$ cat src/rtl/seven_seg_scan_ctrl.sv
// Time-multiplexed 7-segment scan controller: walks DIGITS digits with a guard gap,
// double-buffers host updates to frame boundaries, and supports leading-zero blanking and blink.
module seven_seg_scan_ctrl #(
    parameter int DIGITS       = 4,
    parameter int DWELL_CYCLES = 50000,
    parameter int GUARD_CYCLES = 500,
    parameter int BLINK_FRAMES = 64
) (
    input  logic                  clk,
    input  logic                  rst,
    input  logic                  load,
    input  logic [4*DIGITS-1:0]   value,
    input  logic                  blank_lz,
    input  logic [DIGITS-1:0]     blink_mask,
    output logic [3:0]            dec_num,
    output logic [DIGITS-1:0]     dig_sel,
    output logic                  frame_tick,
    output logic                  load_ack
);

    localparam int MAXC = (DWELL_CYCLES > GUARD_CYCLES) ? DWELL_CYCLES : GUARD_CYCLES;
    localparam int CW   = (MAXC > 1) ? $clog2(MAXC) : 1;
    localparam int IW   = $clog2(DIGITS);
    localparam int FW   = (BLINK_FRAMES > 1) ? $clog2(BLINK_FRAMES) : 1;

    localparam logic [CW-1:0] GUARD_LAST = CW'(GUARD_CYCLES - 1);
    localparam logic [CW-1:0] DWELL_LAST = CW'(DWELL_CYCLES - 1);
    localparam logic [IW-1:0] IDX_LAST   = IW'(DIGITS - 1);
    localparam logic [FW-1:0] FR_LAST    = FW'(BLINK_FRAMES - 1);

    localparam logic [0:0] S_GUARD = 1'b0;
    localparam logic [0:0] S_DRIVE = 1'b1;

    logic [0:0]          state, nxt_state;
    logic [IW-1:0]       idx, nxt_idx;
    logic [CW-1:0]       cnt, nxt_cnt;
    logic [FW-1:0]       fcnt, nxt_fcnt;
    logic                phase, nxt_phase;
    logic [4*DIGITS-1:0] sh_val, nxt_sh_val, st_val;
    logic                sh_blz, nxt_sh_blz, st_blz;
    logic [DIGITS-1:0]   sh_mask, nxt_sh_mask, st_mask;
    logic                pending;
    logic                slot_end, boundary, run, sup;
    logic [DIGITS-1:0]   lz_sup, nxt_dig;

    // Outputs are registered from next-state values so they line up with the slot they describe.
    always_comb begin
        slot_end    = (state == S_GUARD) ? (cnt == GUARD_LAST) : (cnt == DWELL_LAST);
        boundary    = (state == S_DRIVE) && slot_end && (idx == IDX_LAST);
        nxt_state   = state;
        nxt_idx     = idx;
        nxt_cnt     = cnt + 1'b1;
        if (slot_end) begin
            nxt_cnt = '0;
            if (state == S_GUARD) begin
                nxt_state = S_DRIVE;
            end else begin
                nxt_state = S_GUARD;
                nxt_idx   = (idx == IDX_LAST) ? '0 : idx + 1'b1;
            end
        end

        nxt_sh_val  = sh_val;
        nxt_sh_blz  = sh_blz;
        nxt_sh_mask = sh_mask;
        nxt_fcnt    = fcnt;
        nxt_phase   = phase;
        if (boundary) begin
            if (pending) begin
                nxt_sh_val  = st_val;
                nxt_sh_blz  = st_blz;
                nxt_sh_mask = st_mask;
            end
            if (fcnt == FR_LAST) begin
                nxt_fcnt  = '0;
                nxt_phase = ~phase;
            end else begin
                nxt_fcnt  = fcnt + 1'b1;
            end
        end

        // A digit is blank when it and every digit to its left hold zero.
        lz_sup = '0;
        run    = nxt_sh_blz;
        for (int i = DIGITS - 1; i >= 0; i--) begin
            run       = run & (nxt_sh_val[4*i +: 4] == 4'd0);
            lz_sup[i] = run;
        end
        lz_sup[0] = 1'b0;

        sup     = lz_sup[nxt_idx] | (nxt_phase & nxt_sh_mask[nxt_idx]);
        nxt_dig = '1;
        if (nxt_state == S_DRIVE && !sup)
            nxt_dig[nxt_idx] = 1'b0;
    end

    always_ff @(posedge clk) begin
        if (rst) begin
            state      <= S_GUARD;
            idx        <= '0;
            cnt        <= '0;
            fcnt       <= '0;
            phase      <= 1'b0;
            sh_val     <= '0;
            sh_blz     <= 1'b0;
            sh_mask    <= '0;
            st_val     <= '0;
            st_blz     <= 1'b0;
            st_mask    <= '0;
            pending    <= 1'b0;
            dec_num    <= 4'd0;
            dig_sel    <= '1;
            frame_tick <= 1'b0;
            load_ack   <= 1'b0;
        end else begin
            state      <= nxt_state;
            idx        <= nxt_idx;
            cnt        <= nxt_cnt;
            fcnt       <= nxt_fcnt;
            phase      <= nxt_phase;
            sh_val     <= nxt_sh_val;
            sh_blz     <= nxt_sh_blz;
            sh_mask    <= nxt_sh_mask;
            // A load on the boundary cycle lands in staging after the swap and waits a frame.
            if (load) begin
                st_val  <= value;
                st_blz  <= blank_lz;
                st_mask <= blink_mask;
                pending <= 1'b1;
            end else if (boundary) begin
                pending <= 1'b0;
            end
            dec_num    <= nxt_sh_val[4*nxt_idx +: 4];
            dig_sel    <= nxt_dig;
            frame_tick <= boundary;
            load_ack   <= boundary & pending;
        end
    end

endmodule
$ cat config.mk
export PLATFORM = ihp-sg13g2
export DESIGN_NAME = seven_seg_scan_ctrl
export DESIGN_NICKNAME = d
export VERILOG_FILES = /design/src/rtl/seven_seg_scan_ctrl.sv
export SDC_FILE = /design/constraint.sdc
export NUM_CORES = 1
export LEC_CHECK = 0
export BUFFER_PORTS_ARGS = -buffer_cell sg13g2_buf_2
export CELL_PAD_IN_SITES_DETAIL_PLACEMENT = 1
export CELL_PAD_IN_SITES_GLOBAL_PLACEMENT = 1
export CORE_ASPECT_RATIO = 1.25
export CORE_MARGIN = 20
export CORE_UTILIZATION = 50
export DETAILED_ROUTE_END_ITERATION = 7
export PLACE_DENSITY = 0.92
export SLEW_MARGIN = 15
export SYNTH_ARGS = -nofsm -noshare
export SYNTH_HDL_FRONTEND = slang
export SYNTH_SLANG_ARGS = --single-unit
export TNS_END_PERCENT = 5
$ cat constraint.sdc
create_clock -name clk -period 2.15 [get_ports clk]
set_input_delay 0.215 -clock clk [delete_from_list [all_inputs] [get_ports clk]]
set_output_delay 0.215 -clock clk [all_outputs]
set_load 0.01 [all_outputs]
$ cat ihp-sg13g2_excerpts/config.mk
# Excerpt of ihp-sg13g2/config.mk
# A value set with ?= is a default, which the design's own settings replace.
export DONT_USE_CELLS += \
sg13g2_lgcp_1 \
sg13g2_sighold \
sg13g2_slgcp_1 \
sg13g2_dfrbp_2
export IO_PLACER_V ?= Metal2
export IO_PLACER_H ?= Metal3
export MIN_ROUTING_LAYER    ?= Metal2
export MAX_ROUTING_LAYER    ?= Metal5
$ cat ihp-sg13g2_excerpts/tech.lef
# Excerpt of ihp-sg13g2/lef/sg13g2_tech.lef
LAYER Metal2
  TYPE ROUTING ;
  DIRECTION VERTICAL ;
  PITCH 0.48 ;
  WIDTH 0.20 ;
END Metal2
LAYER Metal3
  TYPE ROUTING ;
  DIRECTION HORIZONTAL ;
  PITCH 0.42 ;
  WIDTH 0.20 ;
END Metal3
LAYER Metal4
  TYPE ROUTING ;
  DIRECTION VERTICAL ;
  PITCH 0.48 ;
  WIDTH 0.20 ;
END Metal4
LAYER Metal5
  TYPE ROUTING ;
  DIRECTION HORIZONTAL ;
  PITCH 0.42 ;
  WIDTH 0.20 ;
END Metal5
# Excerpt of ihp-sg13g2/lef/sg13g2_stdcell.lef
SITE CoreSite
  CLASS CORE ;
  SIZE 0.48 BY 3.78 ;
END CoreSite
$ cat ihp-sg13g2_excerpts/setRC.tcl
# Excerpt of ihp-sg13g2/setRC.tcl
# Resistance in kohm and capacitance in pF, per um of wire. Final timing uses extracted values instead.
set_layer_rc -layer Metal2 -resistance 2.53519E-03 -capacitance 1.69121E-04
set_layer_rc -layer Metal3 -resistance 1.54329E-03 -capacitance 1.82832E-04
set_layer_rc -layer Metal4 -resistance 6.31424E-04 -capacitance 1.66454E-04
set_layer_rc -layer Metal5 -resistance 6.84051E-04 -capacitance 8.57431E-05
set_wire_rc -signal -resistance 2.07259E-03 -capacitance 1.73072E-04
set_wire_rc -clock -resistance 2.48603E-03 -capacitance 1.44812E-04
$ cat ihp-sg13g2_excerpts/cells.lib
/* Parts of the Liberty data used for synthesis and timing (excerpt, values as in the source).
   Cells: for some kinds of gate, the type with the most instances after synthesis (run 1). It also
   covers part of the worst setup path after layout (run 1). Some of that path's arcs have their
   delay table, with only the index points near the path's slews and loads. Of an arc's conditions,
   only those that set its delay on the path are kept. Other cells, attributes and tables are
   omitted. */
/* ihp-sg13g2/lib/sg13g2_stdcell_typ_1p20V_25C.lib */
library (sg13g2_stdcell_typ_1p20V_25C) {
  delay_model : table_lookup;
  capacitive_load_unit (1,pf);
  leakage_power_unit : "1pW";
  time_unit : "1ns";
  voltage_unit : "1V";
  input_threshold_pct_fall : 50;
  input_threshold_pct_rise : 50;
  nom_temperature : 25;
  nom_voltage : 1.2;
  output_threshold_pct_fall : 50;
  output_threshold_pct_rise : 50;
  slew_lower_threshold_pct_fall : 20;
  slew_lower_threshold_pct_rise : 20;
  slew_upper_threshold_pct_fall : 80;
  slew_upper_threshold_pct_rise : 80;
  operating_conditions (sg13g2_stdcell_typ_1p20V_25C) {
    process : 1;
    temperature : 25;
    voltage : 1.2;
  }
  lu_table_template (TIMING_DELAY_7x7ds1) {
    variable_1 : input_net_transition;
    variable_2 : total_output_net_capacitance;
  }
  cell (sg13g2_a21o_1) {
    area : 12.7008;
    pin (X) {
      direction : "output";
      function : "((A1*A2)+B1)";
      max_capacitance : 0.3;
      timing () {
        related_pin : "B1";
        timing_sense : positive_unate;
        timing_type : combinational;
        when : "(A1 * !A2)";
        cell_fall (TIMING_DELAY_7x7ds1) {
          index_1 ("0.0186, 0.0966");
          index_2 ("0.001, 0.0234");
          values ( \
            "0.0901402, 0.154753", \
            "0.12255, 0.187535" \
          );
        }
      }
    }
    pin (A1) {
      direction : "input";
      capacitance : 0.00271758;
    }
    pin (A2) {
      direction : "input";
      capacitance : 0.00280734;
    }
    pin (B1) {
      direction : "input";
      capacitance : 0.00263163;
    }
  }
  cell (sg13g2_a21oi_1) {
    area : 9.072;
    cell_leakage_power : 114.477;
    pin (Y) {
      direction : "output";
      function : "!((A1*A2)+B1)";
      max_capacitance : 0.3;
    }
    pin (A1) {
      direction : "input";
      capacitance : 0.00301392;
    }
    pin (A2) {
      direction : "input";
      capacitance : 0.00304949;
    }
    pin (B1) {
      direction : "input";
      capacitance : 0.00287829;
    }
  }
  cell (sg13g2_buf_1) {
    area : 7.2576;
    cell_leakage_power : 110.317;
    pin (X) {
      direction : "output";
      function : "A";
      max_capacitance : 0.3;
      timing () {
        related_pin : "A";
        timing_sense : positive_unate;
        timing_type : combinational;
        cell_fall (TIMING_DELAY_7x7ds1) {
          index_1 ("0.0186, 0.0966");
          index_2 ("0.039, 0.0648, 0.108");
          values ( \
            "0.142774, 0.200168, 0.296146", \
            "0.177085, 0.234525, 0.330515" \
          );
        }
      }
    }
    pin (A) {
      direction : "input";
      capacitance : 0.00226339;
    }
  }
  cell (sg13g2_dfrbpq_1) {
    area : 48.9888;
    cell_leakage_power : 510.516;
    pin (Q) {
      direction : "output";
      function : "IQ";
      max_capacitance : 0.3;
      timing () {
        related_pin : "CLK";
        timing_sense : non_unate;
        timing_type : rising_edge;
        cell_rise (TIMING_DELAY_7x7ds1) {
          index_1 ("0.0186, 0.0966");
          index_2 ("0.0234, 0.039");
          values ( \
            "0.221556, 0.264872", \
            "0.259702, 0.303134" \
          );
        }
      }
    }
    pin (CLK) {
      direction : "input";
      capacitance : 0.00276968;
    }
    pin (D) {
      direction : "input";
      capacitance : 0.00141962;
    }
    pin (RESET_B) {
      direction : "input";
      capacitance : 0.00508666;
    }
    ff (IQ,IQN) {
      clear : "RESET_B'";
      clocked_on : "CLK";
      next_state : "D";
    }
  }
  cell (sg13g2_nand2_1) {
    area : 7.2576;
    cell_leakage_power : 81.2456;
    pin (Y) {
      direction : "output";
      function : "!(A*B)";
      max_capacitance : 0.3;
    }
    pin (A) {
      direction : "input";
      capacitance : 0.00288593;
    }
    pin (B) {
      direction : "input";
      capacitance : 0.00297812;
    }
  }
  cell (sg13g2_nand4_1) {
    area : 10.8864;
    pin (Y) {
      direction : "output";
      function : "!(A*B*C*D)";
      max_capacitance : 0.3;
      timing () {
        related_pin : "B";
        timing_sense : negative_unate;
        timing_type : combinational;
        cell_fall (TIMING_DELAY_7x7ds1) {
          index_1 ("0.0966, 0.174, 0.3294");
          index_2 ("0.001, 0.0234, 0.039");
          values ( \
            "0.0971045, 0.281225, 0.404159", \
            "0.115536, 0.311595, 0.435433", \
            "0.142168, 0.366828, 0.495835" \
          );
        }
      }
    }
    pin (A) {
      direction : "input";
      capacitance : 0.00287103;
    }
    pin (B) {
      direction : "input";
      capacitance : 0.00301034;
    }
    pin (C) {
      direction : "input";
      capacitance : 0.00302907;
    }
    pin (D) {
      direction : "input";
      capacitance : 0.00299934;
    }
  }
  cell (sg13g2_nor2_1) {
    area : 7.2576;
    cell_leakage_power : 82.9235;
    pin (Y) {
      direction : "output";
      function : "!(A+B)";
      max_capacitance : 0.3;
    }
    pin (A) {
      direction : "input";
      capacitance : 0.00304068;
    }
    pin (B) {
      direction : "input";
      capacitance : 0.00291906;
    }
  }
  cell (sg13g2_nor2_2) {
    area : 10.8864;
    pin (Y) {
      direction : "output";
      function : "!(A+B)";
      max_capacitance : 0.3;
      timing () {
        related_pin : "A";
        timing_sense : negative_unate;
        timing_type : combinational;
        cell_rise (TIMING_DELAY_7x7ds1) {
          index_1 ("0.0186, 0.0966, 0.174");
          index_2 ("0.0234, 0.039");
          values ( \
            "0.106203, 0.15156", \
            "0.136898, 0.183051", \
            "0.16073, 0.209575" \
          );
        }
      }
    }
    pin (A) {
      direction : "input";
      capacitance : 0.00580332;
    }
    pin (B) {
      direction : "input";
      capacitance : 0.00560432;
    }
  }
  cell (sg13g2_or3_1) {
    area : 12.7008;
    pin (X) {
      direction : "output";
      function : "(A+B+C)";
      max_capacitance : 0.3;
      timing () {
        related_pin : "C";
        timing_sense : positive_unate;
        timing_type : combinational;
        cell_fall (TIMING_DELAY_7x7ds1) {
          index_1 ("0.174, 0.3294, 0.6408");
          index_2 ("0.001, 0.0234, 0.039");
          values ( \
            "0.164365, 0.241043, 0.27962", \
            "0.199386, 0.278259, 0.316905", \
            "0.247848, 0.333104, 0.372336" \
          );
        }
      }
    }
    pin (A) {
      direction : "input";
      capacitance : 0.00259423;
    }
    pin (B) {
      direction : "input";
      capacitance : 0.00252763;
    }
    pin (C) {
      direction : "input";
      capacitance : 0.00240308;
    }
  }
}
# == Word-level counts from Yosys, hierarchy flattened ==
# Cells that the tools add are included.
# W data, S select, Z words.
# word_totals
register_bits,79
latch_bits,0
ramBits,0
romBits,0
inputBits,24
out_inout_bits,10
word_cells,69
n_memories,0
# op_classes
addsub,3
mul,0
div_mod_pow,0
magnitude_cmp,2
eq_ne,4
shifts,1
n_mux,23
bitwise_logic,9
n_reduce_logical,11
# ops
op,count
$mux W16,2
$add A16 B1 Y16 const B,1
$eq A16 B16 Y1 const B,1
$eq A16 B9 Y1 const B,1
$shiftx A16 B5 Y4,1
$logic_not A4 Y1,3
$mux W1,12
$mux W4,2
$add A6 B1 Y6 const B,1
$eq A6 B6 Y1 const B,1
$mux W2,3
$mux W6,1
$and A1 B1 Y1,5
$bmux W1 S2,2
$logic_and A1 B1 Y1,4
$not A4 Y4,1
$reduce_or A2 Y1,2
$lt A2 B3 Y1 const B,1
$add A2 B1 Y2 const B,1
$demux W1 S2,1
$eq A2 B2 Y1 const B,1
$ge A2 B1 Y1 const B,1
$not A1 Y1,2
$reduce_bool A2 Y1,1
2 further kinds,2

# == Depth between registers and ports, before layout ==
# Gate-level depths: netlist (run 1).
# logic_depth
word_depth,16
ltp_mapped,9
mapped_depth_nobuf,7

# == Least setup slack after synthesis (run 1) ==
# Ideal clock, no wire load.
# synth_timing
kind,register -> register
startpoint,register cnt[2]
endpoint,register dig_sel[1]
setup_time_ps,140
arrival_time_ps,1277
t_required_ps,2010
setup_slack_ps,733
stages_incl_launch_ff,8
path_buffers,0
synth_period_minus_slack_ps,1417
cell_sequence,dfrbpq_1 or4_1 or4_1 a21oi_2 xnor2_1 nor3_1 o21ai_1 nand4_1
# synth_via
elab_chain_len,16
elab_cells_between_ends,33
cone_classes,order compare (2); eq/ne (2); mux (13); bitwise (7); reduce/logical (9)
# synth_rtl
element,line_no,text
start: declaration,36,"logic [CW-1:0] cnt, nxt_cnt;"
start signal: assignment,118,cnt <= nxt_cnt;
$eq A16 B9 Y1 or $eq A16 B16 Y1 (tied branches),48,slot_end = (state == S_GUARD) ? (cnt == GUARD_LAST) : (cnt == DWELL_LAST);
$mux W1 (*),48,
$logic_and A1 B1 Y1 (2 in series),49,boundary = (state == S_DRIVE) && slot_end && (idx == IDX_LAST);
$mux W16,68,if (boundary) begin
$logic_not A4 Y1,86,run = run & (nxt_sh_val[4*i +: 4] == 4'd0);
$and A1 B1 Y1 (3 in series),86,
$bmux W1 S2,91,sup = lz_sup[nxt_idx] | (nxt_phase & nxt_sh_mask[nxt_idx]);
$mux W1 (implied by the code),91,
$or A1 B1 Y1,91,
$logic_not A1 Y1,93,if (nxt_state == S_DRIVE && !sup)
$logic_and A1 B1 Y1,93,
$not A1 Y1 (no line),--,
$reduce_or A2 Y1 (no line),--,
end signal: assignment,134,dig_sel <= nxt_dig;
end: declaration,16,"output logic [DIGITS-1:0] dig_sel,"
# Mark *: on every way between the ends. The rest lies on a longest branch, timed or not. The select of a mux whose other input is x is not followed.
# A chain may end at the register's enable or synchronous reset.

# == Worst setup path in the final report (run 1) ==
# layout_timing
startpoint,register cnt[0]
endpoint,register fcnt[3]
# layout_via
elab_chain_len,4
elab_cells_between_ends,5
cone_classes,eq/ne (2); mux (1); reduce/logical (2)
# layout_rtl
element,line_no,text
$eq A16 B9 Y1 or $eq A16 B16 Y1 (tied branches),48,
$mux W1 (*),48,
$logic_and A1 B1 Y1 (*) (2 in series),49,
end signal: assignment,119,fcnt <= nxt_fcnt;
end: declaration,37,"logic [FW-1:0] fcnt, nxt_fcnt;"
# Mark *: on every way between the ends. The rest lies on a longest branch, timed or not.

# == The excerpt's cells in the synthesized netlist (run 1) ==
# synth_cells_by_type
lib_cell,count,area_um2
dfrbpq_1,79,3870.1
nand2_1,75,544.3
a21oi_1,48,435.5
nor2_1,35,254.0
buf_1,20,145.2
nand4_1,9,98.0
a21o_1,2,25.4
or3_1,2,25.4
nor2_2,2,21.8
types not in the excerpt (22),129,1594.9
total,401,7014.5

# == Worst setup path after layout (run 1), arc by arc ==
# Extracted parasitics: loads include the wires, and delays are computed at the effective capacitance, not at the whole load.
# layout_path_start
kind,register -> register
launch_clock_arrival_ns,0.3328
# layout_path_arcs
lib_cell,arc,edges,input_wire_delay_ns,input_slew_ns,load_cap_pF,cell_delay_ns
dfrbpq_1,CLK -> Q,rise -> rise,0.0000,0.0327,0.0250,0.2329
nand4_1,B -> Y,rise -> fall,0.0003,0.1075,0.0205,0.2610
or3_1,C -> X,fall -> fall,0.0004,0.2526,0.0114,0.2182
a21o_1,B1 -> X,fall -> fall,0.0001,0.0626,0.0223,0.1699
buf_1,A -> X,fall -> fall,0.0003,0.0856,0.0513,0.1990
nor2_2,A -> Y,fall -> rise,0.0003,0.1632,0.0342,0.1909
nand4_1,D -> Y,rise -> fall,0.0004,0.1633,0.0081,0.1833
xor2_1,B -> X,fall -> fall,0.0001,0.1296,0.0066,0.1370
nor2_1,B -> Y,fall -> rise,0.0001,0.0741,0.0027,0.0625
# layout_path_end
arrival_time_ns,1.9895
t_required_ns,2.3622
setup_slack_ns,0.3726

==> reports/metrics.cfg, run 1 <==
[detailed_routing]
drc = 0
wl_metal4_um = 320
drtAntennaViolNets = 0
dr_wl_metal3_um = 5120
via_per_inst = 5.73
detail_route.wl_per_cell_um = 24.0
vias = 3060
drt_iter0_markers = 219
firstDrtPassIters = 4
wl_metal2_um = 7350
routed_wl_um = 12800

[final_layout]
antenna_cells = 0
drive_gt1_frac = 0.0993
area_growth_pct = 18.3
fin_util = 0.611
fillers = 904
final_cells = 534
nets = 559

[power_and_ir_drop]
comb_power_share = 0.028
swShare = 0.145
p_int_uw = 2600
pwr-share-clk = 0.307
p_leak_uw = 0.307
ir_drop_mv = 3.46
p_switching_uw = 441
p_per_area_nw_per_um2 = 367
seqPwrFrac = 0.665

[run]
drv_cap = 0

[synthesis]
synth_seq_cells = 79
ys.flop_type = dfrbpq_1
ys_seq_area_frac = 0.552
syn-cell-area_um2 = 7010
ys.warnings.count = 1
avgSynthCellArea_um2 = 17.5
syn_inst = 401
synth_cell_types = 31

[timing]
drv_fanout = 1
fin_setup_tns_ps = 0
fin_skew_ps = 2.79
hold_viol = 0
fmax_mhz = 563
setup-violations-final = 0
rsz0062_at_grt = false
maxSlewHeadroom = 0.871
finalCritPeriodShare = 0.827
setup_slack_ps = 373
worstMarginPinSlew_ps = 324
layout_min_cycle_time_ps = 1780
maxSlewViolCount = 0

[global_routing]
first_global_vias = 3220
grt.total_usage = 0.0738
antenna_found_initial = 0
grt_first_pass_wirelength_um = 20700
grt_max_degree = 17
overflow = 0

[setup_path]
critical_path.endpoint_type = flop
crit_fanout = 7
crit_start = cnt[0]$_SDFF_PP0_
ff2ff_path_depth = 8
ff2ff_setup_slack_ps = 370
r2r-start = cnt[0]$_SDFF_PP0_
required_ps = 2360
path_class = flop to flop
crit_arrival_ps = 1990
crit_path_start_kind = flop
endpoint = fcnt[3]$_SDFFE_PP0P_
timing.rr.end = fcnt[3]$_SDFFE_PP0P_

[clock_tree]
ctsResizeCount = 0
cts_tree = built
clockRootBuffer = buf_4
cts_sinks = 79
clockBufferDepth = 2
cts_setup_buffers = 0
clk_latency_ps = 330
clk_pin_slew_worst_paths_ps = 30
ctsHoldBuffers = 0
h-tree-depth = 4
cts_buffers = 17

[die]
tapCellCount = 0
rows = 34
io_pins = 34
die-area_um2 = 25200
die_w_um = 146
initial_utilization = 0.517
die_h_um = 172
core_um2 = 13600

[min_path]
hp-start = value[2]
hold_class = input pin to flop

[run_status]
status = finished, violations left
violations = max-fanout violations

[placement]
dp_slack_ps = 429
dp.final_hpwl_um = 9840
globalplace.congestion = 0.505
port_buffers = 33
dpl.cell_count = 516

worst min-delay path by stage:
| stage | slack (ps) | cells past startpoint | endpoint |
|---|---|---|---|
| after detailed placement | 290 | 2 | sh_val[5]$_SDFF_PP0_ |
| after CTS | 40 | 3 | st_mask[0]$_SDFFE_PP0P_ |
| after global placement | 290 | 2 | sh_mask[2]$_SDFF_PP0_ |
| after floorplan | 270 | 2 | sh_mask[2]$_SDFF_PP0_ |
| after global routing | 20 | 3 | st_mask[0]$_SDFFE_PP0P_ |
| final | 50 | 3 | st_val[2]$_SDFFE_PP0P_ |
per-layer routing:
metal / GRT usage / part of all wire / vias up
Metal5: 0 / 0 / -
Metal4: 0 / 0.025 / 0
Metal3: 0.102 / 0.40 / 58
Metal2: 0.209 / 0.57 / 1397
Metal1: - / - / 1605
cells in the mapped netlist (2+ instances only):
cell	count	area, um^2
o21ai_1	9	81.6
inv_1	9	49.0
nand2b_1	25	227
nor2b_1	3	27.2
and2_1	6	54.4
nor4_1	7	76.2
a21oi_1	48	435
a21o_1	2	25.4
and4_1	2	29.0
mux4_1	5	191
buf_1	20	145
nand4_1	9	98.0
nand3_1	8	72.6
nor2_1	35	254
nand2_1	75	544
dfrbpq_1	79	3870
nor2_2	2	21.8
xnor2_1	12	174
mux2_1	11	200
or2_1	3	27.2
nand3b_1	2	25.4
xor2_1	13	189
or3_1	2	25.4
nor3_1	3	27.2
or4_1	5	72.6
registers in the layout, summed over array words and instances, names as in the netlist:
name        cells
st_mask         4
dec_num         4
dig_sel         4
cnt            16
state           1
load_ack        1
frame_tick      1
st_val         16
idx             2
pending         1
phase           1
st_blz          1
sh_mask         4
sh_val         16
fcnt            6
sh_blz          1
logic make-up after synthesis:
group / synth area share
buf+inv: 0.0310
other cells: 0.00103
xor+xnor: 0.0517
flops: 0.552
mux: 0.0556
compound gates: 0.0815
simple gates: 0.227
worst max-delay path, cell delays in order (launching register included):
cell and delay (ps):
dfrbpq_1 230, nand4_1 260, or3_1 220, a21o_1 170
buf_1 200, nor2_2 190, nand4_1 180, xor2_1 140
nor2_1 60
layout by cell type, fill, tap and decap left out, drive strengths merged:
master	Yosys	final
dfrbpq	79	79
tiehi	1	79
buf	22	76
nand2	75	75
a21oi	49	49
nor2	37	37
nand2b	25	25
xor2	13	13
xnor2	12	12
mux2	11	11
inv	9	10
nand4	9	9
o21ai	9	9
nand3	8	8
nor4	7	7
and2	6	6
or4	5	5
mux4	5	5
or2	3	3
nor2b	3	3
nor3	3	3
nand3b	2	2
or3	2	2
a21o	2	2
and4	2	2
a221oi	1	1
and3	1	1
power groups by stage:
stage / combinational (uW) / sequential (uW) / clock, uW
floorplan: 54.4 / 2030 / 0
detailed placement: 81.9 / 2040 / 0
CTS: 82.6 / 2020 / 951
finish: 86.1 / 2020 / 934
global route: 98.2 / 2020 / 999
global placement: 78.0 / 2040 / 0
through the flow:
stage                     hold slack, ps  cell area (um^2)  total power [uW]
after floorplan                      272              7580              2090
after global placement               286              7900              2120
after detailed placement             294              7900              2120
after CTS                           40.7              8300              3060
after global routing                22.1              8300              3120
final                               54.2              8300              3040
cell type report:
cell class	count	area (um^2)	share of cell area
multi-input cells	290	2920	0.352
clock buffers	17	392	0.0472
flip-flops and latches	79	3870	0.466
inverters	9	49.0	0.00590
repair buffers	59	488	0.0588
tie cells	79	573	0.0691
clock inverters	1	5.44	0.000656
Power figures use the tool's default switching activity.
==> run 2, diff against run 1 <==
--- a/config.mk
+++ b/config.mk
@@ -10,9 +10,9 @@
 export CELL_PAD_IN_SITES_GLOBAL_PLACEMENT = 1
 export CORE_ASPECT_RATIO = 1.25
 export CORE_MARGIN = 20
-export CORE_UTILIZATION = 50
+export CORE_UTILIZATION = 43
 export DETAILED_ROUTE_END_ITERATION = 7
-export PLACE_DENSITY = 0.92
+export PLACE_DENSITY = 0.85
 export SLEW_MARGIN = 15
 export SYNTH_ARGS = -nofsm -noshare
 export SYNTH_HDL_FRONTEND = slang
==> constraint.sdc (replaced) <==
create_clock -name clk -period 1.6 [get_ports clk]
set_input_delay 0.16 -clock clk [delete_from_list [all_inputs] [get_ports clk]]
set_output_delay 0.16 -clock clk [all_outputs]
set_load 0.01 [all_outputs]
==> run 2 against run 1 <==
The flow still finishes with violations (max-fanout violations). Register-to-register slack got worse by 340 ps. Die area increased by 12%. Clock-buffer cell count unchanged.
==> reports/metrics.cfg, run 2 (same netlist as run 1, synthesis figures left out) <==
[run_status]
violations = max-fanout violations
status = finished, violations left

[run]
drv_cap = 0

[detailed_routing]
routed_wl_um = 12800
via_per_inst = 5.55
vias = 3029
drc = 0
drtAntennaViolNets = 0
detail_route.wl_per_cell_um = 23.4
drt_iter0_markers = 158
firstDrtPassIters = 4

[die]
io_pins = 34
die_h_um = 183
initial_utilization = 0.441
die-area_um2 = 28200
tapCellCount = 0
die_w_um = 154
rows = 37
core_um2 = 15900

[clock_tree]
clockBufferDepth = 2
ctsHoldBuffers = 0
cts_sinks = 79
clockRootBuffer = buf_8
cts_tree = built
cts_buffers = 17
h-tree-depth = 4
clk_latency_ps = 300
clk_pin_slew_worst_paths_ps = 30

[timing]
holdWs_ps = 39.9
finalCritPeriodShare = 0.980
fin_skew_ps = 7.75
layout_min_cycle_time_ps = 1570
drv_fanout = 1
fmax_mhz = 638
worstMarginPinSlew_ps = 227
setup-violations-final = 0
hold_viol = 0
maxSlewViolCount = 0
setup_slack_ps = 32.5
maxSlewHeadroom = 0.909
rsz0062_at_grt = true

[min_path]
hold_class = input pin to flop
hold_end = st_val[15]$_SDFFE_PP0P_
whs_path_depth = 3
hp-start = value[15]

[global_routing]
grt_max_degree = 17
overflow = 0
grt.total_usage = 0.0668
antenna_found_initial = 0
grt_first_pass_wirelength_um = 21300
first_global_vias = 3346

[setup_path]
cp_slowest_cell = dfrbpq_1
timing.rr.end = dig_sel[3]$_SDFF_PP1_
crit_fanout = 7
r2r-start = cnt[2]$_SDFF_PP0_
crit_path_start_kind = flop
required_ps = 1760
crit_chain = buf_1 > nand3b_1 > nor4_2 > o21ai_1 > buf_2 > buf_2 > nand4_1 > o21ai_1 > o21ai_1 > nand4_1
slowest_delay_ps = 210
cp_common_cell = o21ai_1
crit_family = simple AND/OR/NAND/NOR gates
critical_path.endpoint_type = flop
crit_start = cnt[2]$_SDFF_PP0_
ff2ff_setup_slack_ps = 30
path_depth = 10
crit_arrival_ps = 1720
path_class = flop to flop
crit_buf_inv = 3
ff2ff_path_depth = 10

[final_layout]
antenna_cells = 0
area_growth_pct = 25.6
drive_gt1_frac = 0.123
nets = 571
reg_top3 = cnt: 16 flops, sh_val: 16 flops, st_val: 16 flops
final_cell_mix = dfrbpq_1, tiehi, nand2_1, a21oi_1, buf_2

[placement]
port_buffers = 33
globalplace.congestion = 0.493
dp.final_hpwl_um = 9840
dp_slack_ps = 4.71

[power_and_ir_drop]
p_leak_uw = 0.439
p_per_area_nw_per_um2 = 562
ir_drop_mv = 5.99

run 2: through the flow:
step	util	power [uW]	cells	setup TNS, ps	area, um^2
2_1_floorplan	-	2810	479	0	7580
3_3_place_gp	0.503	2850	528	0	8000
3_5_place_dp	0.503	2860	528	0	8000
4_1_cts	0.552	4990	546	0	8780
5_1_grt	0.554	5080	546	-300	8810
6_report	0.554	4950	546	0	8810
run 2: how the worst max path moves through the flow:
stage                       endpoint  slack (ps)
2_1_floorplan  dig_sel[1]$_SDFF_PP1_         180
3_3_place_gp        phase$_SDFF_PP0_          90
3_5_place_dp   dig_sel[3]$_SDFF_PP1_           5
4_1_cts        dig_sel[3]$_SDFF_PP1_          20
5_1_grt        dig_sel[3]$_SDFF_PP1_         -90
6_report       dig_sel[3]$_SDFF_PP1_          30
run 2: final cells by class:
class	count	area, um^2
multi-input combinational	290	2960
clock inverter	1	5.44
clock buffer	17	749
fill	1049	7100
timing repair buffer	71	606
inverter	9	49.0
tie	79	573
sequential	79	3870
run 2: timing repair:
item                                    CTS  global route
endpoints found under the setup margin    3            24
setup buffers                             0             0
pin swaps                                 0             1
gates resized for setup                   3             7
run 2: tightest hold or removal path: cells and delay by family:
family                 cells  cell delay (ps)
buffers and inverters      1               60
AND/OR/NAND/NOR            1               40
AO/OA/AOI/OAI              1               50
run 2: power by group:
| group | internal, uW | switching (uW) |
|---|---|---|
| clock network | 1500 | 616 |
| logic | 46.8 | 72.1 |
| registers | 2700 | 17.4 |
run 2: per-layer routing:
metal   vias up  routed length, um  global-route usage
Metal5        -                  0                   0
Metal4        0                263            0.000324
Metal3       47               4890              0.0926
Metal2     1347               7610               0.185
Metal1     1635                  -                   -
==> run 3, diff against run 2 <==
--- a/config.mk
+++ b/config.mk
@@ -5,15 +5,14 @@
 export SDC_FILE = /design/constraint.sdc
 export NUM_CORES = 1
 export LEC_CHECK = 0
+export ABC_AREA = 1
 export BUFFER_PORTS_ARGS = -buffer_cell sg13g2_buf_2
 export CELL_PAD_IN_SITES_DETAIL_PLACEMENT = 1
 export CELL_PAD_IN_SITES_GLOBAL_PLACEMENT = 1
 export CORE_ASPECT_RATIO = 1.25
-export CORE_MARGIN = 20
-export CORE_UTILIZATION = 43
+export CORE_UTILIZATION = 42
 export DETAILED_ROUTE_END_ITERATION = 7
 export PLACE_DENSITY = 0.85
-export SLEW_MARGIN = 15
 export SYNTH_ARGS = -nofsm -noshare
 export SYNTH_HDL_FRONTEND = slang
 export SYNTH_SLANG_ARGS = --single-unit
==> run 3 against run 2 <==
The run ends with max-fanout violations, negative setup slack unresolved. Wire length increased by 7.4%. Critical path depth increased by 2. Setup slack got worse by 220 ps. Register-to-register slack got worse by 220 ps. Largest cell class unchanged.
==> reports/metrics.cfg, run 3 <==
[clock_tree]
clockRootBuffer = buf_4
clk_pin_slew_worst_paths_ps = 30
cts_tree = built
clockBufferDepth = 2
cts_sinks = 79
cts_buffers = 17
clk_latency_ps = 340
h-tree-depth = 4

[synthesis]
yosys.area_share.simple = 0.249
muxShareOfSynthArea = 0
yosys.area.top_type = dfrbpq_1
synth_seq_cells = 79
netlist_top_cells_count = dfrbpq_1, nand2_1, nor2_1, inv_1, a21oi_1
synth_compound_area_frac = 0.104
synth_cell_types = 28
synth_top_area_share = 0.583
yosysMostFrequentCell = dfrbpq_1
avgSynthCellArea_um2 = 16.0
synth.area.top_cells = dfrbpq_1, nand2_1, a21oi_1, nor2_1, o21ai_1
ys.warnings.count = 1
ys.flop_type = dfrbpq_1
syn-cell-area_um2 = 6640
synth_comb_area_leader = simple AND/OR/NAND/NOR gates
synth_xor_area_frac = 0.00219
syn_inst = 414
ys_seq_area_frac = 0.583

[final_layout]
fillers = 1072
final_cell_mix = tiehi, dfrbpq_1, buf_1, nand2_1, buf_2
reg_top3 = cnt: 16 flops, sh_val: 16 flops, st_val: 16 flops
antenna_cells = 0
drive_gt1_frac = 0.199
nets = 649
area_growth_pct = 31.7
final_common_cell = tiehi

[setup_path]
path_class = flop to flop
crit_fanout = 7
r2r-start = cnt[10]$_SDFF_PP0_
ff2ff_setup_slack_ps = -180
critical_path.endpoint_type = flop
crit_arrival_ps = 1990
crit_path_start_kind = flop
required_ps = 1810
timing.rr.end = dec_num[1]$_SDFF_PP0_
ff2ff_path_depth = 12

[die]
die-area_um2 = 25900
rows = 36
io_pins = 34
initial_utilization = 0.436
die_w_um = 147
tapCellCount = 0
die_h_um = 176
core_um2 = 15200

[timing]
holdWs_ps = 19.1
layout_min_cycle_time_ps = 1780
rsz0062_at_grt = true
maxSlewViolCount = 0
setup-violations-final = 12
setup_slack_ps = -183
fmax_mhz = 561
finalCritPeriodShare = 1.11
maxSlewHeadroom = 0.911
fin_skew_ps = 5.45
drv_fanout = 1
hold_viol = 0
worstMarginPinSlew_ps = 224

[power_and_ir_drop]
seqPwrFrac = 0.660
p_per_area_nw_per_um2 = 470
p_int_uw = 3510
pwr-share-clk = 0.307
comb_power_share = 0.033
p_total_uw = 4110
ir_drop_mv = 4.61
p_leak_uw = 0.378
swShare = 0.147
p_switching_uw = 604

[run_status]
status = finished, violations left
violations = max-fanout violations, negative setup slack

[detailed_routing]
via_per_inst = 5.17
detail_route.wl_per_cell_um = 22.0
routed_wl_um = 13700
drc = 0
drt_iter0_markers = 162
drtAntennaViolNets = 0
vias = 3224
firstDrtPassIters = 4

[min_path]
hp-start = blink_mask[2]
hold_end = st_mask[2]$_SDFFE_PP0P_
whs_path_depth = 3
hold_class = input pin to flop

[run]
drv_cap = 0

[global_routing]
overflow = 0
grt.total_usage = 0.0745
first_global_vias = 3372
antenna_found_initial = 0
grt_first_pass_wirelength_um = 21400
grt_max_degree = 17

[placement]
dp_slack_ps = -145
port_buffers = 33
globalplace.congestion = 0.487
dp.final_hpwl_um = 9990

[run 3: cell count changes after synthesis, moves of 8 or more]
cell,previous run,this run
inv_1,9,41
buf_1,20,10
o21ai_1,9,28
nor3_1,3,23
nand2_2,0,9
nor2_1,35,50
nand3_1,8,18
a21oi_1,48,40
nand2_1,75,63
xor2_1,13,0
mux2_1,11,0
nand2b_1,25,3
xnor2_1,12,1
[run 3: timing repair]
action                                  CTS  global route
endpoints found under the setup margin   14            30
hold endpoints to repair                 12             0
setup buffers                             6             4
pin swaps                                10            11
gates resized for setup                  16            33
hold buffers                             12             0
[run 3: worst max-delay path by stage]
| stage | startpoint | to | slack [ps] | depth (start not counted) |
|---|---|---|---|---|
| global route | cnt[10]$_SDFF_PP0_ | dec_num[1]$_SDFF_PP0_ | -310 | 12 |
| global placement | cnt[10]$_SDFF_PP0_ | dig_sel[2]$_SDFF_PP1_ | -60 | 15 |
| floorplan | cnt[0]$_SDFF_PP0_ | cnt[15]$_SDFF_PP0_ | 40 | 16 |
| detailed placement | cnt[14]$_SDFF_PP0_ | dig_sel[3]$_SDFF_PP1_ | -150 | 16 |
| CTS | cnt[1]$_SDFF_PP0_ | dec_num[1]$_SDFF_PP0_ | -140 | 13 |
| finish | cnt[10]$_SDFF_PP0_ | dec_num[1]$_SDFF_PP0_ | -180 | 12 |
[run 3: routing by layer]
| metal | part of all wire | track usage | wire length, um |
|---|---|---|---|
| Metal2 | 0.64 | 0.215 | 8760 |
| Metal3 | 0.34 | 0.0953 | 4720 |
| Metal4 | 0.016 | 0.00123 | 223 |
| Metal5 | 0 | 0 | 0 |
[run 3: area by class of cell]
class / instances / area, um^2 / area share
repair buffers: 128 / 1130 / 0.129
clock inverters: 1 / 5.44 / 0.000622
tie cells: 79 / 573 / 0.0656
clock buffers: 17 / 392 / 0.0448
multi-input cells: 273 / 2490 / 0.285
flip-flops and latches: 79 / 3880 / 0.444
inverters: 47 / 270 / 0.0309
[run 3: cell families (layout without fill, tap and decap cells)]
family	after synthesis	in the layout
AND/OR/NAND/NOR	197	197
flip-flops	79	79
AO/OA/AOI/OAI	75	75
buffers and inverters	61	193
other	1	79
XOR/XNOR	1	1
[run 3: power groups by stage]
| stage | combinational, uW | sequential [uW] | clock (uW) |
|---|---|---|---|
| after floorplan | 68.0 | 2740 | 0 |
| after global placement | 106 | 2740 | 0 |
| after detailed placement | 110 | 2740 | 0 |
| after CTS | 129 | 2720 | 1280 |
| after global routing | 155 | 2720 | 1380 |
| final | 136 | 2720 | 1260 |
[run 3: worst max-delay path, stage by stage (launching register included)]
cell,delay [ps]
dfrbpq_2,190
nor2_2,50
nand3b_1,150
nor2_2,100
nand3_1,140
nor3_2,100
nand3_1,170
buf_2,170
buf_2,110
buf_8,80
o21ai_1,180
a22oi_1,120
a21oi_2,90
[run 3: stage by stage]
stage | TNS [ps] | util | cells | instance area, um^2
after floorplan | 0 | - | 492 | 7210
after global placement | -247 | 0.520 | 584 | 7910
after detailed placement | -801 | 0.520 | 584 | 7910
after CTS | -1100 | 0.565 | 620 | 8590
after global routing | -4030 | 0.575 | 624 | 8750
final | -1250 | 0.575 | 624 | 8750
